<file path="src/rtl/melody_sequencer.sv">
// Melody sequencer: plays a 16-entry note table into the dds divider with articulation gaps and end-of-song loop/finish.
// Registered outputs, first note valid two edges after start; no backpressure, stop aborts at the next edge.
module melody_sequencer #(
   parameter int unsigned TICK_DIV = 500000,
   parameter int unsigned GAP_CYC  = 16
) (
   input  logic       clk,
   input  logic       rst,
   input  logic       start,
   input  logic       stop,
   input  logic       loop,
   input  logic       wr_en,
   input  logic [3:0] wr_addr,
   input  logic [6:0] wr_data,
   output logic [2:0] note_bin,
   output logic       note_on,
   output logic       busy,
   output logic       done,
   output logic [3:0] idx
);
   typedef enum logic [1:0] {IDLE, FETCH, PLAY, GAP} state_t;

   localparam logic [27:0] TICK_LOAD = 28'(TICK_DIV);
   localparam logic [27:0] GAP_LOAD  = 28'(GAP_CYC);
   localparam bit          HAS_GAP   = (GAP_CYC > 0);

   state_t      state_q, state_d;
   logic [27:0] cnt_q, cnt_d;
   logic [3:0]  idx_q, idx_d;
   logic [2:0]  note_bin_q, note_bin_d;
   logic        note_on_q, note_on_d;
   logic        busy_q, busy_d;
   logic        done_q, done_d;
   logic [6:0]  note_tab_q [16];
   logic [6:0]  note_tab_d [16];
   logic [6:0]  entry;
   logic        advance;

   // Asynchronous read: a write landing on the same edge as a fetch is not seen by it.
   assign entry = note_tab_q[idx_q];

   always_comb begin
      note_tab_d = note_tab_q;
      if (wr_en) note_tab_d[wr_addr] = wr_data;
   end

   always_comb begin
      state_d    = state_q;
      cnt_d      = cnt_q;
      idx_d      = idx_q;
      note_bin_d = note_bin_q;
      note_on_d  = note_on_q;
      done_d     = 1'b0;
      advance    = 1'b0;

      case (state_q)
         IDLE: begin
            if (start) begin
               state_d = FETCH;
               idx_d   = 4'd0;
            end
         end
         FETCH: begin
            if (entry[3:0] != 4'd0) begin
               note_bin_d = entry[6:4];
               note_on_d  = (entry[6:4] != 3'd0);
               cnt_d      = {24'd0, entry[3:0]} * TICK_LOAD;
               state_d    = PLAY;
            end else if (loop && idx_q != 4'd0) begin
               idx_d = 4'd0;
            end else begin
               state_d = IDLE;
               done_d  = 1'b1;
            end
         end
         PLAY: begin
            cnt_d = cnt_q - 28'd1;
            if (cnt_q == 28'd1) begin
               note_on_d = 1'b0;
               if (HAS_GAP) begin
                  state_d = GAP;
                  cnt_d   = GAP_LOAD;
               end else begin
                  advance = 1'b1;
               end
            end
         end
         GAP: begin
            cnt_d = cnt_q - 28'd1;
            if (cnt_q == 28'd1) advance = 1'b1;
         end
         default: state_d = IDLE;
      endcase

      // Running off the end of the table is treated like an end-of-song marker.
      if (advance) begin
         if (idx_q == 4'd15) begin
            if (loop) begin
               idx_d   = 4'd0;
               state_d = FETCH;
            end else begin
               state_d = IDLE;
               done_d  = 1'b1;
            end
         end else begin
            idx_d   = idx_q + 4'd1;
            state_d = FETCH;
         end
      end

      if (stop) begin
         state_d    = IDLE;
         note_on_d  = 1'b0;
         done_d     = 1'b0;
         idx_d      = idx_q;
         note_bin_d = note_bin_q;
      end

      busy_d = (state_d != IDLE);
   end

   always_ff @(posedge clk) begin
      if (!rst) begin
         state_q    <= IDLE;
         cnt_q      <= '0;
         idx_q      <= '0;
         note_bin_q <= '0;
         note_on_q  <= 1'b0;
         busy_q     <= 1'b0;
         done_q     <= 1'b0;
         for (int i = 0; i < 16; i++) note_tab_q[i] <= '0;
      end else begin
         state_q    <= state_d;
         cnt_q      <= cnt_d;
         idx_q      <= idx_d;
         note_bin_q <= note_bin_d;
         note_on_q  <= note_on_d;
         busy_q     <= busy_d;
         done_q     <= done_d;
         note_tab_q <= note_tab_d;
      end
   end

   assign note_bin = note_bin_q;
   assign note_on  = note_on_q;
   assign busy     = busy_q;
   assign done     = done_q;
   assign idx      = idx_q;
endmodule

</file>
<file path="config.mk">
export PLATFORM = ihp-sg13g2
export DESIGN_NAME = melody_sequencer
export DESIGN_NICKNAME = d
export VERILOG_FILES = /design/src/rtl/melody_sequencer.sv
export SDC_FILE = /design/constraint.sdc
export NUM_CORES = 1
export LEC_CHECK = 0
export BUFFER_PORTS_ARGS = -buffer_cell sg13g2_buf_2
export CAP_MARGIN = 20
export CELL_PAD_IN_SITES_DETAIL_PLACEMENT = 1
export CELL_PAD_IN_SITES_GLOBAL_PLACEMENT = 1
export CORE_AREA = 17 17 186 189
export DETAILED_ROUTE_END_ITERATION = 6
export DIE_AREA = 0 0 203 206
export PLACE_DENSITY = 0.9
export SETUP_SLACK_MARGIN = 0.3
export SLEW_MARGIN = 20
export SYNTH_ARGS = -nofsm -noshare
export SYNTH_HDL_FRONTEND = slang
export SYNTH_SLANG_ARGS = --single-unit
export TNS_END_PERCENT = 5
</file>
<file path="constraint.sdc">
create_clock -name clk -period 3.54 [get_ports clk]
set_input_delay 0.177 -clock clk [delete_from_list [all_inputs] [get_ports clk]]
set_output_delay 0.177 -clock clk [all_outputs]
set_load 0.01 [all_outputs]
</file>
<file path="ihp-sg13g2_excerpts/config.mk">
# Excerpt of ihp-sg13g2/config.mk
# The design's config.mk overrides what is set with ?=.
export DONT_USE_CELLS += \
sg13g2_lgcp_1 \
sg13g2_sighold \
sg13g2_slgcp_1 \
sg13g2_dfrbp_2
export IO_PLACER_V ?= Metal2
export IO_PLACER_H ?= Metal3
export MIN_ROUTING_LAYER    ?= Metal2
export MAX_ROUTING_LAYER    ?= Metal5
</file>
<file path="ihp-sg13g2_excerpts/tech.lef">
# Excerpt of ihp-sg13g2/lef/sg13g2_tech.lef
LAYER Metal1
  TYPE ROUTING ;
  DIRECTION HORIZONTAL ;
  PITCH 0.42 ;
  WIDTH 0.16 ;
END Metal1
LAYER Metal2
  TYPE ROUTING ;
  DIRECTION VERTICAL ;
  PITCH 0.48 ;
  WIDTH 0.20 ;
END Metal2
LAYER Metal3
  TYPE ROUTING ;
  DIRECTION HORIZONTAL ;
  PITCH 0.42 ;
  WIDTH 0.20 ;
END Metal3
LAYER Metal4
  TYPE ROUTING ;
  DIRECTION VERTICAL ;
  PITCH 0.48 ;
  WIDTH 0.20 ;
END Metal4
LAYER Metal5
  TYPE ROUTING ;
  DIRECTION HORIZONTAL ;
  PITCH 0.42 ;
  WIDTH 0.20 ;
END Metal5
# Excerpt of ihp-sg13g2/lef/sg13g2_stdcell.lef
SITE CoreSite
  CLASS CORE ;
  SIZE 0.48 BY 3.78 ;
END CoreSite
</file>
<file path="ihp-sg13g2_excerpts/setRC.tcl">
# Excerpt of ihp-sg13g2/setRC.tcl
# Resistance in kohm and capacitance in pF, per um of wire. Final timing uses extracted values instead.
set_layer_rc -layer Metal2 -resistance 2.53519E-03 -capacitance 1.69121E-04
set_layer_rc -layer Metal3 -resistance 1.54329E-03 -capacitance 1.82832E-04
set_layer_rc -layer Metal4 -resistance 6.31424E-04 -capacitance 1.66454E-04
set_layer_rc -layer Metal5 -resistance 6.84051E-04 -capacitance 8.57431E-05
set_wire_rc -signal -resistance 2.07259E-03 -capacitance 1.73072E-04
set_wire_rc -clock -resistance 2.48603E-03 -capacitance 1.44812E-04
</file>
<file path="ihp-sg13g2_excerpts/cells.lib">
/* Parts of the Liberty data used for synthesis and timing (excerpt, values as in the source).
   Cells: for some kinds of gate, the type with the most total area after synthesis (run 1). Some
   cells of the worst setup path after synthesis (run 1) are included. Delay tables are given for
   some arcs of that path. Everything else is left out. */
/* ihp-sg13g2/lib/sg13g2_stdcell_typ_1p20V_25C.lib */
library (sg13g2_stdcell_typ_1p20V_25C) {
  delay_model : table_lookup;
  capacitive_load_unit (1,pf);
  leakage_power_unit : "1pW";
  time_unit : "1ns";
  voltage_unit : "1V";
  input_threshold_pct_fall : 50;
  input_threshold_pct_rise : 50;
  nom_temperature : 25;
  nom_voltage : 1.2;
  output_threshold_pct_fall : 50;
  output_threshold_pct_rise : 50;
  slew_lower_threshold_pct_fall : 20;
  slew_lower_threshold_pct_rise : 20;
  slew_upper_threshold_pct_fall : 80;
  slew_upper_threshold_pct_rise : 80;
  operating_conditions (sg13g2_stdcell_typ_1p20V_25C) {
    process : 1;
    temperature : 25;
    voltage : 1.2;
  }
  lu_table_template (TIMING_DELAY_7x7ds1) {
    variable_1 : input_net_transition;
    variable_2 : total_output_net_capacitance;
  }
  cell (sg13g2_a21oi_1) {
    area : 9.072;
    cell_leakage_power : 114.477;
    pin (Y) {
      direction : "output";
      function : "!((A1*A2)+B1)";
      max_capacitance : 0.3;
    }
    pin (A1) {
      direction : "input";
      capacitance : 0.00301392;
      rise_capacitance : 0.00298592;
      fall_capacitance : 0.00304192;
    }
    pin (A2) {
      direction : "input";
      capacitance : 0.00304949;
      rise_capacitance : 0.00309582;
      fall_capacitance : 0.00300316;
    }
    pin (B1) {
      direction : "input";
      capacitance : 0.00287829;
      rise_capacitance : 0.0029488;
      fall_capacitance : 0.00280779;
    }
  }
  cell (sg13g2_buf_8) {
    area : 23.5872;
    pin (X) {
      direction : "output";
      function : "A";
      max_capacitance : 2.4;
      timing () {
        related_pin : "A";
        timing_sense : positive_unate;
        timing_type : combinational;
        cell_fall (TIMING_DELAY_7x7ds1) {
          index_1 ("0.0186, 0.0966, 0.174, 0.3294, 0.6408, 1.263, 2.5074");
          index_2 ("0.001, 0.1872, 0.312, 0.5184, 0.864, 1.44, 2.4");
          values ( \
            "0.0630408, 0.128584, 0.164302, 0.222447, 0.319423, 0.480942, 0.749679", \
            "0.100198, 0.166951, 0.202729, 0.260967, 0.357986, 0.519298, 0.787991", \
            "0.124937, 0.193854, 0.229647, 0.287936, 0.384826, 0.546217, 0.814808", \
            "0.160674, 0.234479, 0.270332, 0.328381, 0.425315, 0.58644, 0.855168", \
            "0.209615, 0.292884, 0.329405, 0.386781, 0.483137, 0.643491, 0.912004", \
            "0.270826, 0.368124, 0.405768, 0.465241, 0.5607, 0.720198, 0.98756", \
            "0.347584, 0.465706, 0.509064, 0.569767, 0.666411, 0.82741, 1.09411" \
          );
        }
      }
    }
    pin (A) {
      direction : "input";
      capacitance : 0.00856578;
      rise_capacitance : 0.00870885;
      fall_capacitance : 0.00842272;
    }
  }
  cell (sg13g2_dfrbpq_1) {
    area : 48.9888;
    cell_leakage_power : 510.516;
    pin (Q) {
      direction : "output";
      function : "IQ";
      max_capacitance : 0.3;
    }
    pin (CLK) {
      direction : "input";
      capacitance : 0.00276968;
      rise_capacitance : 0.00296935;
      fall_capacitance : 0.00253673;
    }
    pin (D) {
      direction : "input";
      capacitance : 0.00141962;
      rise_capacitance : 0.00140953;
      fall_capacitance : 0.00142972;
    }
    pin (RESET_B) {
      direction : "input";
      capacitance : 0.00508666;
      rise_capacitance : 0.00509659;
      fall_capacitance : 0.00507838;
    }
    ff (IQ,IQN) {
      clear : "RESET_B'";
      clocked_on : "CLK";
      next_state : "D";
    }
  }
  cell (sg13g2_mux4_1) {
    area : 38.1024;
    cell_leakage_power : 464.975;
    pin (X) {
      direction : "output";
      function : "(A0*(!S0*!S1))+(A1*(S0*!S1))+(A2*(!S0*S1))+(A3*(S0*S1))";
      max_capacitance : 0.3;
    }
    pin (A0) {
      direction : "input";
      capacitance : 0.0027824;
      rise_capacitance : 0.00282588;
      fall_capacitance : 0.00273892;
    }
    pin (A1) {
      direction : "input";
      capacitance : 0.00275974;
      rise_capacitance : 0.00280055;
      fall_capacitance : 0.00271894;
    }
    pin (A2) {
      direction : "input";
      capacitance : 0.00278105;
      rise_capacitance : 0.0028228;
      fall_capacitance : 0.0027393;
    }
    pin (A3) {
      direction : "input";
      capacitance : 0.00284281;
      rise_capacitance : 0.00288339;
      fall_capacitance : 0.00280222;
    }
    pin (S0) {
      direction : "input";
      capacitance : 0.00824878;
      rise_capacitance : 0.00983066;
      fall_capacitance : 0.0066669;
    }
    pin (S1) {
      direction : "input";
      capacitance : 0.00501805;
      rise_capacitance : 0.0050733;
      fall_capacitance : 0.0049628;
    }
  }
  cell (sg13g2_nand2_1) {
    area : 7.2576;
    cell_leakage_power : 81.2456;
    pin (Y) {
      direction : "output";
      function : "!(A*B)";
      max_capacitance : 0.3;
    }
    pin (A) {
      direction : "input";
      capacitance : 0.00288593;
      rise_capacitance : 0.00292764;
      fall_capacitance : 0.00284422;
    }
    pin (B) {
      direction : "input";
      capacitance : 0.00297812;
      rise_capacitance : 0.00309603;
      fall_capacitance : 0.0028602;
    }
  }
  cell (sg13g2_o21ai_1) {
    area : 9.072;
    cell_leakage_power : 126.64;
    pin (Y) {
      direction : "output";
      function : "!((A1+A2)*B1)";
      max_capacitance : 0.3;
      timing () {
        related_pin : "A2";
        timing_sense : negative_unate;
        timing_type : combinational;
        cell_fall (TIMING_DELAY_7x7ds1) {
          index_1 ("0.0186, 0.0966, 0.174, 0.3294, 0.6408, 1.263, 2.5074");
          index_2 ("0.001, 0.0234, 0.039, 0.0648, 0.108, 0.18, 0.3");
          values ( \
            "0.0393224, 0.133673, 0.19786, 0.304057, 0.481726, 0.777599, 1.27088", \
            "0.0625656, 0.168741, 0.233757, 0.340186, 0.518086, 0.81456, 1.30742", \
            "0.0752713, 0.197652, 0.26575, 0.373535, 0.551716, 0.848064, 1.34173", \
            "0.0903018, 0.244209, 0.320506, 0.435625, 0.617644, 0.914489, 1.40805", \
            "0.105905, 0.314431, 0.408094, 0.540585, 0.739224, 1.04678, 1.54334", \
            "0.119384, 0.412472, 0.536391, 0.703169, 0.938571, 1.28172, 1.80436", \
            "0.127418, 0.532428, 0.707497, 0.935265, 1.23622, 1.65535, 2.25106" \
          );
        }
      }
    }
    pin (A1) {
      direction : "input";
      capacitance : 0.00337155;
      rise_capacitance : 0.00346418;
      fall_capacitance : 0.00327892;
    }
    pin (A2) {
      direction : "input";
      capacitance : 0.0033406;
      rise_capacitance : 0.00352754;
      fall_capacitance : 0.00315366;
    }
    pin (B1) {
      direction : "input";
      capacitance : 0.00320963;
      rise_capacitance : 0.00329962;
      fall_capacitance : 0.00311964;
    }
  }
}
</file>
### The excerpt's cells in the synthesized netlist (run 1)

Cells by type:

| cell | count | total area (um^2) |
|---|---|---|
| dfrbpq_1 | 152 | 7446.3 |
| a21oi_1 | 148 | 1342.7 |
| mux4_1 | 31 | 1181.2 |
| nand2_1 | 152 | 1103.2 |
| o21ai_1 | 72 | 653.2 |
| buf_8 | 2 | 47.2 |
| other types (29) | 354 | 3432.3 |
| all cells | 911 | 15206.0 |

### Slew, load and delay along the worst setup path after synthesis (run 1)

Ideal clock, no wire load.

| start of the path | value |
|---|---|
| path type | register to register |
| launch clock arrival | 0.0000 ns |

Arc by arc:

| cell | timing arc | edge in and out | input slew (ns) | load capacitance (pF) | arc delay (ns) |
|---|---|---|---|---|---|
| dfrbpq_1 | CLK -> Q | rise -> rise | 0.0000 | 0.0273 | 0.2234 |
| buf_16 | A -> X | rise -> rise | 0.1189 | 0.0752 | 0.1157 |
| buf_16 | A -> X | rise -> rise | 0.0367 | 0.0983 | 0.0840 |
| mux4_1 | S0 -> X | rise -> fall | 0.0388 | 0.0029 | 0.2120 |
| a22oi_1 | B1 -> Y | fall -> rise | 0.0382 | 0.0085 | 0.1097 |
| nand2_2 | B -> Y | rise -> fall | 0.1126 | 0.0109 | 0.0853 |
| buf_8 | A -> X | fall -> fall | 0.0595 | 0.0319 | 0.0935 |
| nor4_2 | B -> Y | fall -> rise | 0.0288 | 0.0249 | 0.2534 |
| o21ai_1 | A2 -> Y | rise -> fall | 0.2715 | 0.0036 | 0.1009 |
| buf_4 | A -> X | fall -> fall | 0.0628 | 0.0316 | 0.1050 |
| buf_16 | A -> X | fall -> fall | 0.0398 | 0.0297 | 0.0783 |
| a221oi_1 | B2 -> Y | fall -> rise | 0.0223 | 0.0014 | 0.1123 |

| end of the path | value |
|---|---|
| data arrival time | 1.5735 ns |
| data required time | 3.4022 ns |
| slack | 1.8286 ns |

==> out/results.ini, run 1 <==
[sta]
drv_fanout = 1
setup_viol_count_final = 0
worst_pin_slew_ps = 646
skew_ps = 10.2
hold_violations = 0
fin_ws_ps = 859
fin_crit_ps = 2680
finalCritPeriodShare_pct = 75.7
rsz0062_at_grt = no
tns_ps = 0
fmax_mhz = 373
fin_hold_ws_ps = 23.2
maxSlewViolCount = 0
slew_headroom_pct = 74.2

[flow_run]
maxCapViolations = 0

[synth]
syn_area_mm2 = 0.0152
synthCells = 911
syn_avg_cell_area_um2 = 16.7
synth_seq_cells = 152
yosysSeqAreaShare_pct = 49.0
ys_warn_count = 1
ys_types = 35
synthFlopType = dfrbpq_1

[placed_design]
dpl.hpwl_um = 25000
place_inst = 1082
dp_slack_ps = 970
numPortBuffers = 26
gp_congestion = 0.475

[clock_network]
cts_sinks = 152
clkLatencyLatePin_ps = 380
root_buffer = buf_8
cts_tree = done
htreeDepth = 5
clock_path_buffers = 3
cts_buffers = 49
clk_pin_slew_worst_paths_ps = 30

[global_routing]
grt_max_degree = 17
grt_pass1_vias = 7714
antenna_found_initial = 0
grt_usage_pct = 11.9
grt_first_pass_wirelength_um = 57100
grt_overflow = 0

[setup_path]
critPathLaunch = idx[0]$_SDFFE_PN0N_
rr_worst_depth = 12
r2r-start = idx[0]$_SDFFE_PN0N_
startpoint_type = register
critPathArrivalTime_ps = 2930
endpoint = cnt_q[11]$_SDFFE_PN0P_
critPathRequiredTime_ps = 3790
rrSetupSlack_ps = 860
critical_path_class = register to register
worstPathMaxFanout = 8
endpoint_kind = register
r2r-end = cnt_q[11]$_SDFFE_PN0P_

[min_path]
hold_depth = 3
hold_path.class = primary input to register

[die]
fp.coreArea_mm2 = 0.0287
nWellTaps = 0
rows = 45
die_w_um = 203
ios = 27
start_util_pct = 53.1
die_area_mm2 = 0.0418
die_h_um = 206

[drt]
vias_per_cell = 6.69
drcViolationCount = 0
metal3_length_um = 14700
wl_metal4_um = 2440
vias = 7622
wl_per_cell_um = 32.7
topRoutingLayerUsed = Metal5
drt-total-wl_um = 37300
wl_metal2_um = 20200
postRouteAntennaNets = 0
dr.pass1.iters = 5
drt_iter0_markers = 490

[run_status]
failed_checks = fanout limit
status = complete, but fails checks

[final_layout]
area_delta_synth_final_pct = 17.5
layout.nets = 1151
drive_above_1_share_pct = 7.54
stdcell_count = 1140
final_cell_mix = nand2_1 (152), dfrbpq_1 (152), tiehi (152)
diodes = 0
final_core_util_pct = 62.4

[power_and_ir_drop]
ir_drop_mv = 5.51
p_per_area_mw_per_mm2 = 251
p_leak_nw = 639

[power by group]
part / switching (mW) / total [mW] / internal (mW)
sequential: 0.00960 / 2.36 / 2.35
combinational: 0.107 / 0.145 / 0.0386
clock: 0.632 / 1.98 / 1.35
[Yosys cell counts (5+ instances only)]
cell	number	area share, %
dfrbpq_1	152	49
nand2_1	152	7.3
a21oi_1	148	8.8
nand2b_1	81	4.8
buf_1	76	3.6
o21ai_1	72	4.3
nor2_1	33	1.6
mux4_1	31	7.8
nor3_1	20	1.2
nand3_1	18	1.1
a22oi_1	14	1.0
inv_1	14	0.50
and2_1	10	0.60
nor4_1	9	0.64
mux2_1	8	0.95
nand3b_1	8	0.67
nor2b_1	8	0.48
buf_2	6	0.36
nand4_1	6	0.43
buf_4	5	0.48
xnor2_1	5	0.48
[area by class of cell]
cell class,count,area [um2]
flip-flops and latches,152,7450
clock buffers,49,1500
tie cells,152,1100
inverters,14,76.2
repair buffers,113,882
clock inverters,8,43.5
fillers,1858,10800
multi-input cells,652,6810
[flip-flops by register name (all words and copies together) (netlist names)]
| signal | cells |
|---|---|
| note_tab_q | 112 |
| cnt_q | 28 |
| idx | 4 |
| note_bin | 3 |
| state_q | 2 |
| busy | 1 |
| done | 1 |
| note_on | 1 |
[how the worst min path moves through the flow]
stage / start / endpoint / slack [ps]
after floorplan: cnt_q[5]$_SDFFE_PN0P_ / cnt_q[5]$_SDFFE_PN0P_ / 280
after CTS: wr_data[5] / note_tab_q[26]$_SDFFE_PN0P_ / 20
final: wr_data[5] / note_tab_q[26]$_SDFFE_PN0P_ / 20
after global placement: note_tab_q[41]$_SDFFE_PN0P_ / note_tab_q[41]$_SDFFE_PN0P_ / 290
after global routing: wr_data[4] / note_tab_q[109]$_SDFFE_PN0P_ / 20
after detailed placement: note_tab_q[55]$_SDFFE_PN0P_ / note_tab_q[55]$_SDFFE_PN0P_ / 300
[kinds of logic (layout without fill, tap and decap cells)]
| group | after synthesis | after routing | synth area share, % |
|---|---|---|---|
| muxes | 39 | 39 | 8.72 |
| xor gates and xnor gates | 6 | 6 | 0.573 |
| and+or+nand+nor | 365 | 365 | 20.7 |
| other | 1 | 152 | 0.0477 |
| AOI/OAI and AO/OA | 242 | 242 | 14.8 |
| DFF | 152 | 152 | 49.0 |
| buffers and inverters | 106 | 184 | 6.17 |
[timing repair]
action,in CTS,in global routing
hold buffers,1,0
endpoints found under the hold margin,2,0
setup buffers,0,0
gates resized for setup,0,0
[through the flow]
step | power [mW] | cell area [um2]
2_1_floorplan | 2.47 | 16300
3_3_place_gp | 2.51 | 16300
3_5_place_dp | 2.51 | 16300
4_1_cts | 4.48 | 17900
5_1_grt | 4.58 | 17900
6_report | 4.48 | 17900
[critical path, cell delays in order, from the launching register on]
cell and delay, ps:
dfrbpq_1 360, buf_2 280, buf_1 230, mux4_1 280, a22oi_1 170, nand2_1 130, buf_1 170, or4_1 260
nand2_2 100, buf_1 180, buf_1 200, nand3b_1 120, a21oi_1 80
[layer usage]
metal	vias to the layer above	GRT usage, %
Metal2	3669	32.8
Metal4	4	0.855
Metal5	-	0
Metal3	335	16.2
Metal1	3614	-
Power figures use the tool's default switching activity.
==> run 2: changes to the inputs <==
--- a/config.mk
+++ b/config.mk
@@ -5,14 +5,15 @@
 export SDC_FILE = /design/constraint.sdc
 export NUM_CORES = 1
 export LEC_CHECK = 0
+export ABC_AREA = 1
 export BUFFER_PORTS_ARGS = -buffer_cell sg13g2_buf_2
 export CAP_MARGIN = 20
 export CELL_PAD_IN_SITES_DETAIL_PLACEMENT = 1
 export CELL_PAD_IN_SITES_GLOBAL_PLACEMENT = 1
-export CORE_AREA = 17 17 186 189
+export CORE_AREA = 17 17 194 197
 export DETAILED_ROUTE_END_ITERATION = 6
-export DIE_AREA = 0 0 203 206
-export PLACE_DENSITY = 0.9
+export DIE_AREA = 0 0 211 214
+export PLACE_DENSITY = 0.84
 export SETUP_SLACK_MARGIN = 0.3
 export SLEW_MARGIN = 20
 export SYNTH_ARGS = -nofsm -noshare
==> constraint.sdc (replaced) <==
create_clock -name clk -period 2.55 [get_ports clk]
set_input_delay 0.1275 -clock clk [delete_from_list [all_inputs] [get_ports clk]]
set_output_delay 0.1275 -clock clk [all_outputs]
set_load 0.01 [all_outputs]
==> out/results.ini, run 2 <==
[placed_design]
gp_congestion = 0.481
dpl.hpwl_um = 26300
placed_cell_area_mm2 = 0.0163
numPortBuffers = 26
place_inst = 1244

[setup_path]
rr_worst_depth = 19
slowest_delay_ps = 240
r2r-end = cnt_q[17]$_SDFFE_PN0P_
worst-path-buf-inv = 5
startpoint_type = register
crit_slowest_cell = dfrbpq_2
worstPathMaxFanout = 8
critical_path_class = register to register
critPathRequiredTime_ps = 2790
rrSetupSlack_ps = 520
critPathArrivalTime_ps = 2270
cp_top_family = simple AND/OR/NAND/NOR gates
endpoint_kind = register
r2r-start = idx[0]$_SDFFE_PN0N_
cp_cell_sequence = inv_2 > nor2_2 > buf_1 > buf_1 > nand2_1 > nand2_1 > nor2_1 > nor2_1 > nor2_1 > nand2_2 > nor2_2 > nand2_2 > nor2b_2 > nor2_2 > inv_8 > buf_1 > a21oi_1 > nand2_1 > a21oi_1

[final_layout]
diodes = 0
largest_reg_flops = 112
regMostFlops = note_tab_q
drive_above_1_share_pct = 9.62
final_core_util_pct = 57.4
stdcell_count = 1310
layout_commonest_cell = a21oi_1
layout.nets = 1321
stdcell_area_mm2 = 0.0180
final_cell_mix = a21oi_1 (170), inv_1 (159), o21ai_1 (156)
area_delta_synth_final_pct = 19.1

[die]
rows = 47
fp.coreArea_mm2 = 0.0314
die_area_mm2 = 0.0452
ios = 27
die_h_um = 214
die_w_um = 211
nWellTaps = 0
start_util_pct = 48.2

[clock_network]
cts_sinks = 152
cts_buffers = 49
clock_path_buffers = 3
cts_tree = done
htreeDepth = 5
clk_pin_slew_worst_paths_ps = 30
clkLatencyLatePin_ps = 370
root_buffer = buf_8

[synth]
ys_warn_count = 1
synth-compound-area-share_pct = 22.6
ys_top_cells_by_count = a21oi_1 (170), o21ai_1 (156), dfrbpq_1 (152)
synthFlopType = dfrbpq_1
synth_area_leader_cell = dfrbpq_1
synth_seq_cells = 152
synthCells = 1050
ys_types = 37
syn_avg_cell_area_um2 = 14.4
yosys.area_share.simple_pct = 16.3
syn_area_mm2 = 0.0151
ys_top_cells_by_area = dfrbpq_1 (49%), a21oi_1 (10%), o21ai_1 (9.4%), nand2_1 (5.8%), inv_1 (5.4%)
yosys.area.top_type_share_pct = 49.3
synth_comb_area_leader = compound AO/OA/AOI/OAI gates
yosys.cell_count.top_type = a21oi_1
synth_xor_xnor_area_share_pct = 0.768
yosysSeqAreaShare_pct = 49.3
muxShareOfSynthArea_pct = 0

[global_routing]
grt_usage_pct = 10.6
grt_max_degree = 17
grt_overflow = 0
grt_pass1_vias = 7947
antenna_found_initial = 0
grt_first_pass_wirelength_um = 55200

[drt]
dr.pass1.iters = 7
metal3_length_um = 14300
wl_metal2_um = 19400
vias_per_cell = 5.96
vias = 7807
drcViolationCount = 0
wl_per_cell_um = 27.0
drt-total-wl_um = 35400
wl_metal4_um = 1620
drt_iter0_markers = 377
postRouteAntennaNets = 0

[power_and_ir_drop]
p_total_mw = 6.36
p_leak_nw = 781
p_per_area_mw_per_mm2 = 353
ir_drop_mv = 6.29

[run_status]
failed_checks = fanout limit
status = complete, but fails checks

[sta]
tns_ps = 0
fin_crit_ps = 2030
slew_headroom_pct = 83.9
worst_pin_slew_ps = 404
maxSlewViolCount = 0
hold_violations = 0
drv_fanout = 1
skew_ps = 4.75
finalCritPeriodShare_pct = 79.6
fmax_mhz = 493
setup_viol_count_final = 0
rsz0062_at_grt = no

[min_path]
holdCritStartpoint = wr_data[2]
whs_endpoint = note_tab_q[93]$_SDFFE_PN0P_
hold_path.class = primary input to register
hold_depth = 3

[flow_run]
maxCapViolations = 0

==> run 2: changes by cell type after synthesis, moves of 22 or more <==
cell,delta
nand2b_1,-77
inv_1,+137
mux4_1,-31
a21oi_1,+22
o21ai_1,+84
nor2_1,+35
nand2_1,-32
==> run 2: routing by layer <==
layer | global-route usage [%] | share of wire [%]
Metal2 | 28.6 | 55
Metal3 | 15.2 | 40
Metal4 | 0.248 | 4.6
Metal5 | 0 | 0.17
==> run 2: kinds of logic (layout without fill, tap and decap cells) <==
family | count (synthesis) | after routing
AO/OA/AOI/OAI | 364 | 364
XOR/XNOR | 8 | 8
buffers and inverters | 229 | 338
flip-flops | 152 | 152
other | 1 | 152
AND/OR/NAND/NOR | 296 | 296
==> run 2: tightest hold or removal path, stage by stage <==
cell	delay, ps
buf_2	90
o21ai_1	100
a21oi_1	30
==> run 2: worst max-delay path by stage <==
stage	from	end	slack [ps]	depth (start not counted)
floorplan	idx[0]$_SDFFE_PN0N_	cnt_q[12]$_SDFFE_PN0P_	980	16
finish	idx[0]$_SDFFE_PN0N_	cnt_q[17]$_SDFFE_PN0P_	520	19
global placement	idx[0]$_SDFFE_PN0N_	cnt_q[12]$_SDFFE_PN0P_	470	15
CTS	idx[0]$_SDFFE_PN0N_	cnt_q[12]$_SDFFE_PN0P_	330	15
global route	idx[0]$_SDFFE_PN0N_	cnt_q[17]$_SDFFE_PN0P_	330	19
detailed placement	idx[0]$_SDFFE_PN0N_	cnt_q[12]$_SDFFE_PN0P_	380	15
==> run 2: layout make-up <==
cell class,instances,area (um2)
Timing Repair Buffer,121,996
Sequential cell,152,7450
Inverter,160,913
Clock buffer,49,1500
Clock inverter,8,43.5
Tie cell,152,1100
Multi-Input combinational cell,668,6000
Fill cell,2231,13400
==> run 2: power breakdown <==
| group | internal [mW] | total [mW] | switching, mW |
|---|---|---|---|
| logic | 0.0988 | 0.329 | 0.230 |
| clock network | 1.87 | 2.70 | 0.836 |
| registers | 3.30 | 3.33 | 0.0245 |
| total | 5.27 | 6.36 | 1.09 |
==> run 2: timing repair <==
action / in CTS / in global routing
setup buffers: 0 / 2
endpoints found under the hold margin: 10 / 0
setup endpoints to repair: 0 / 31
hold buffers: 7 / 0
resized for setup: 0 / 4
==> run 2: metrics by stage <==
stage	setup slack [ps]	hold WS, ps
final	520	21.1
after global routing	325	2.09
after CTS	327	7.03
after detailed placement	381	279
after global placement	466	276
after floorplan	982	266
==> run 3: changes to the inputs <==
==> constraint.sdc (replaced) <==
create_clock -name clk -period 2 [get_ports clk]
set_input_delay 0.1 -clock clk [delete_from_list [all_inputs] [get_ports clk]]
set_output_delay 0.1 -clock clk [all_outputs]
set_load 0.01 [all_outputs]
==> out/results.ini, run 3 (synthesized netlist as in run 2, its figures left out) <==
[drt]
drt_iter0_markers = 462
wl_per_cell_um = 26.3
vias = 7989
dr.pass1.iters = 4
drt-total-wl_um = 36000
drcViolationCount = 0
postRouteAntennaNets = 0
vias_per_cell = 5.85

[die]
die_h_um = 214
rows = 47
start_util_pct = 48.2
die_area_mm2 = 0.0452
die_w_um = 211
fp.coreArea_mm2 = 0.0314
nWellTaps = 0
ios = 27

[power_and_ir_drop]
p_per_area_mw_per_mm2 = 438
p_leak_nw = 749
ir_drop_mv = 7.40

[final_layout]
drive_above_1_share_pct = 12.7
layout.nets = 1377
layout_commonest_cell = a21oi_1
largest_reg_flops = 112
diodes = 0
final_cell_mix = a21oi_1 (168), inv_1 (158), o21ai_1 (156)
regMostFlops = note_tab_q
fill_cells = 2200
area_delta_synth_final_pct = 23.5

[global_routing]
antenna_found_initial = 0
grt_overflow = 0
grt_max_degree = 17
grt_pass1_vias = 8172
grt_util_metal2_pct = 28.9
grt_use_metal3_pct = 15.1
grt_usage_pct = 10.7
globalRoute.busiestLayer = Metal2
metal4_usage_pct = 0.835
grt_first_pass_wirelength_um = 55900

[sta]
setup_viol_count_final = 0
fin_ws_ps = 175
slew_headroom_pct = 86.5
worst_pin_slew_ps = 340
drv_fanout = 1
fin_crit_ps = 1830
maxSlewViolCount = 0
skew_ps = 6.74
hold_violations = 0
finalCritPeriodShare_pct = 91.3
fmax_mhz = 548
rsz0062_at_grt = yes
tns_ps = 0

[setup_path]
cp_cell_sequence = buf_2 > inv_2 > nor2_2 > buf_2 > buf_8 > a22oi_1 > nand3_1 > nand2_2 > nand2_2 > nor2_2 > nand2_2 > buf_1 > nand2_2 > buf_1 > nand3_1 > a21oi_1
crit_slowest_cell = dfrbpq_2
slowest_delay_ps = 210
crit_top_cell = nand2_2
worstPathMaxFanout = 6
endpoint_kind = register
critPathRequiredTime_ps = 2240
r2r-end = cnt_q[25]$_SDFFE_PN0P_
r2r-start = idx[1]$_SDFFE_PN0N_
rrSetupSlack_ps = 170
startpoint_type = register
critical_path_class = register to register
critPathArrivalTime_ps = 2070
rr_worst_depth = 16

[min_path]
whs_endpoint = note_tab_q[42]$_SDFFE_PN0P_
hold_path.class = primary input to register
holdCritStartpoint = wr_data[0]
hold_depth = 3

[placed_design]
gp_congestion = 0.481
numPortBuffers = 26
dpl.hpwl_um = 25900
dp_slack_ps = 18.6

[clock_network]
root_buffer = buf_8
cts_sinks = 152
cts_tree = done
clock_path_buffers = 3
htreeDepth = 5
clkLatencyLatePin_ps = 380
clk_pin_slew_worst_paths_ps = 30
cts_buffers = 49

[run_status]
status = complete, but fails checks
failed_checks = fanout limit

[flow_run]
maxCapViolations = 0

-- run 3: cell type report --
cell class | count | area, um2 | share of cell area, %
Sequential cell | 152 | 7450 | 39.9
Multi-Input combinational cell | 668 | 6060 | 32.5
Timing Repair Buffer | 177 | 1590 | 8.50
Clock buffer | 49 | 1500 | 8.06
Tie cell | 152 | 1100 | 5.91
Inverter | 160 | 918 | 4.92
Clock inverter | 8 | 43.5 | 0.233
-- run 3: power by group --
group / internal, mW / switching, mW
Clock: 2.38 / 1.11
Combinational: 0.139 / 0.297
Sequential: 4.21 / 0.0292
Total: 6.73 / 1.44
-- run 3: worst max-delay path by stage --
stage,slack [ps],start,endpoint
floorplan,430,idx[0]$_SDFFE_PN0N_,cnt_q[12]$_SDFFE_PN0P_
global placement,100,idx[1]$_SDFFE_PN0N_,cnt_q[16]$_SDFFE_PN0P_
detailed placement,20,idx[1]$_SDFFE_PN0N_,cnt_q[11]$_SDFFE_PN0P_
CTS,270,idx[1]$_SDFFE_PN0N_,cnt_q[17]$_SDFFE_PN0P_
global route,20,idx[1]$_SDFFE_PN0N_,note_bin[0]$_SDFFE_PN0P_
finish,170,idx[1]$_SDFFE_PN0N_,cnt_q[25]$_SDFFE_PN0P_
-- run 3: per-layer routing --
metal	up-vias	routed length, um	part of all wire [%]
Metal1	4062	-	-
Metal2	3710	20000	55
Metal3	217	14200	39
Metal4	0	1840	5.1
Metal5	-	0	0
-- run 3: timing repair --
item / CTS / global route
endpoints found under the setup margin: 39 / 39
hold buffers: 9 / 0
hold endpoints to repair: 22 / 0
setup buffers: 26 / 9
pin swaps: 15 / 11
resized for setup: 31 / 8
-- run 3: stage by stage --
step	std cells	hold slack, ps	utilization (%)	total power, mW	area (um2)
floorplan	1201	262	-	4.55	16200
global placement	1265	276	52.7	4.66	16600
detailed placement	1265	279	52.7	4.67	16600
CTS	1357	11.3	59.2	8.17	18600
global route	1366	15.7	59.5	8.39	18700
finish	1366	30.6	59.5	8.17	18700
-- run 3: critical path, delay by kind of cell, from the launching register on --
kind / cells / cell delay, ps
DFF: 1 / 210
AOI/OAI and AO/OA: 2 / 160
and+or+nand+nor: 8 / 710
buffers and inverters: 6 / 610
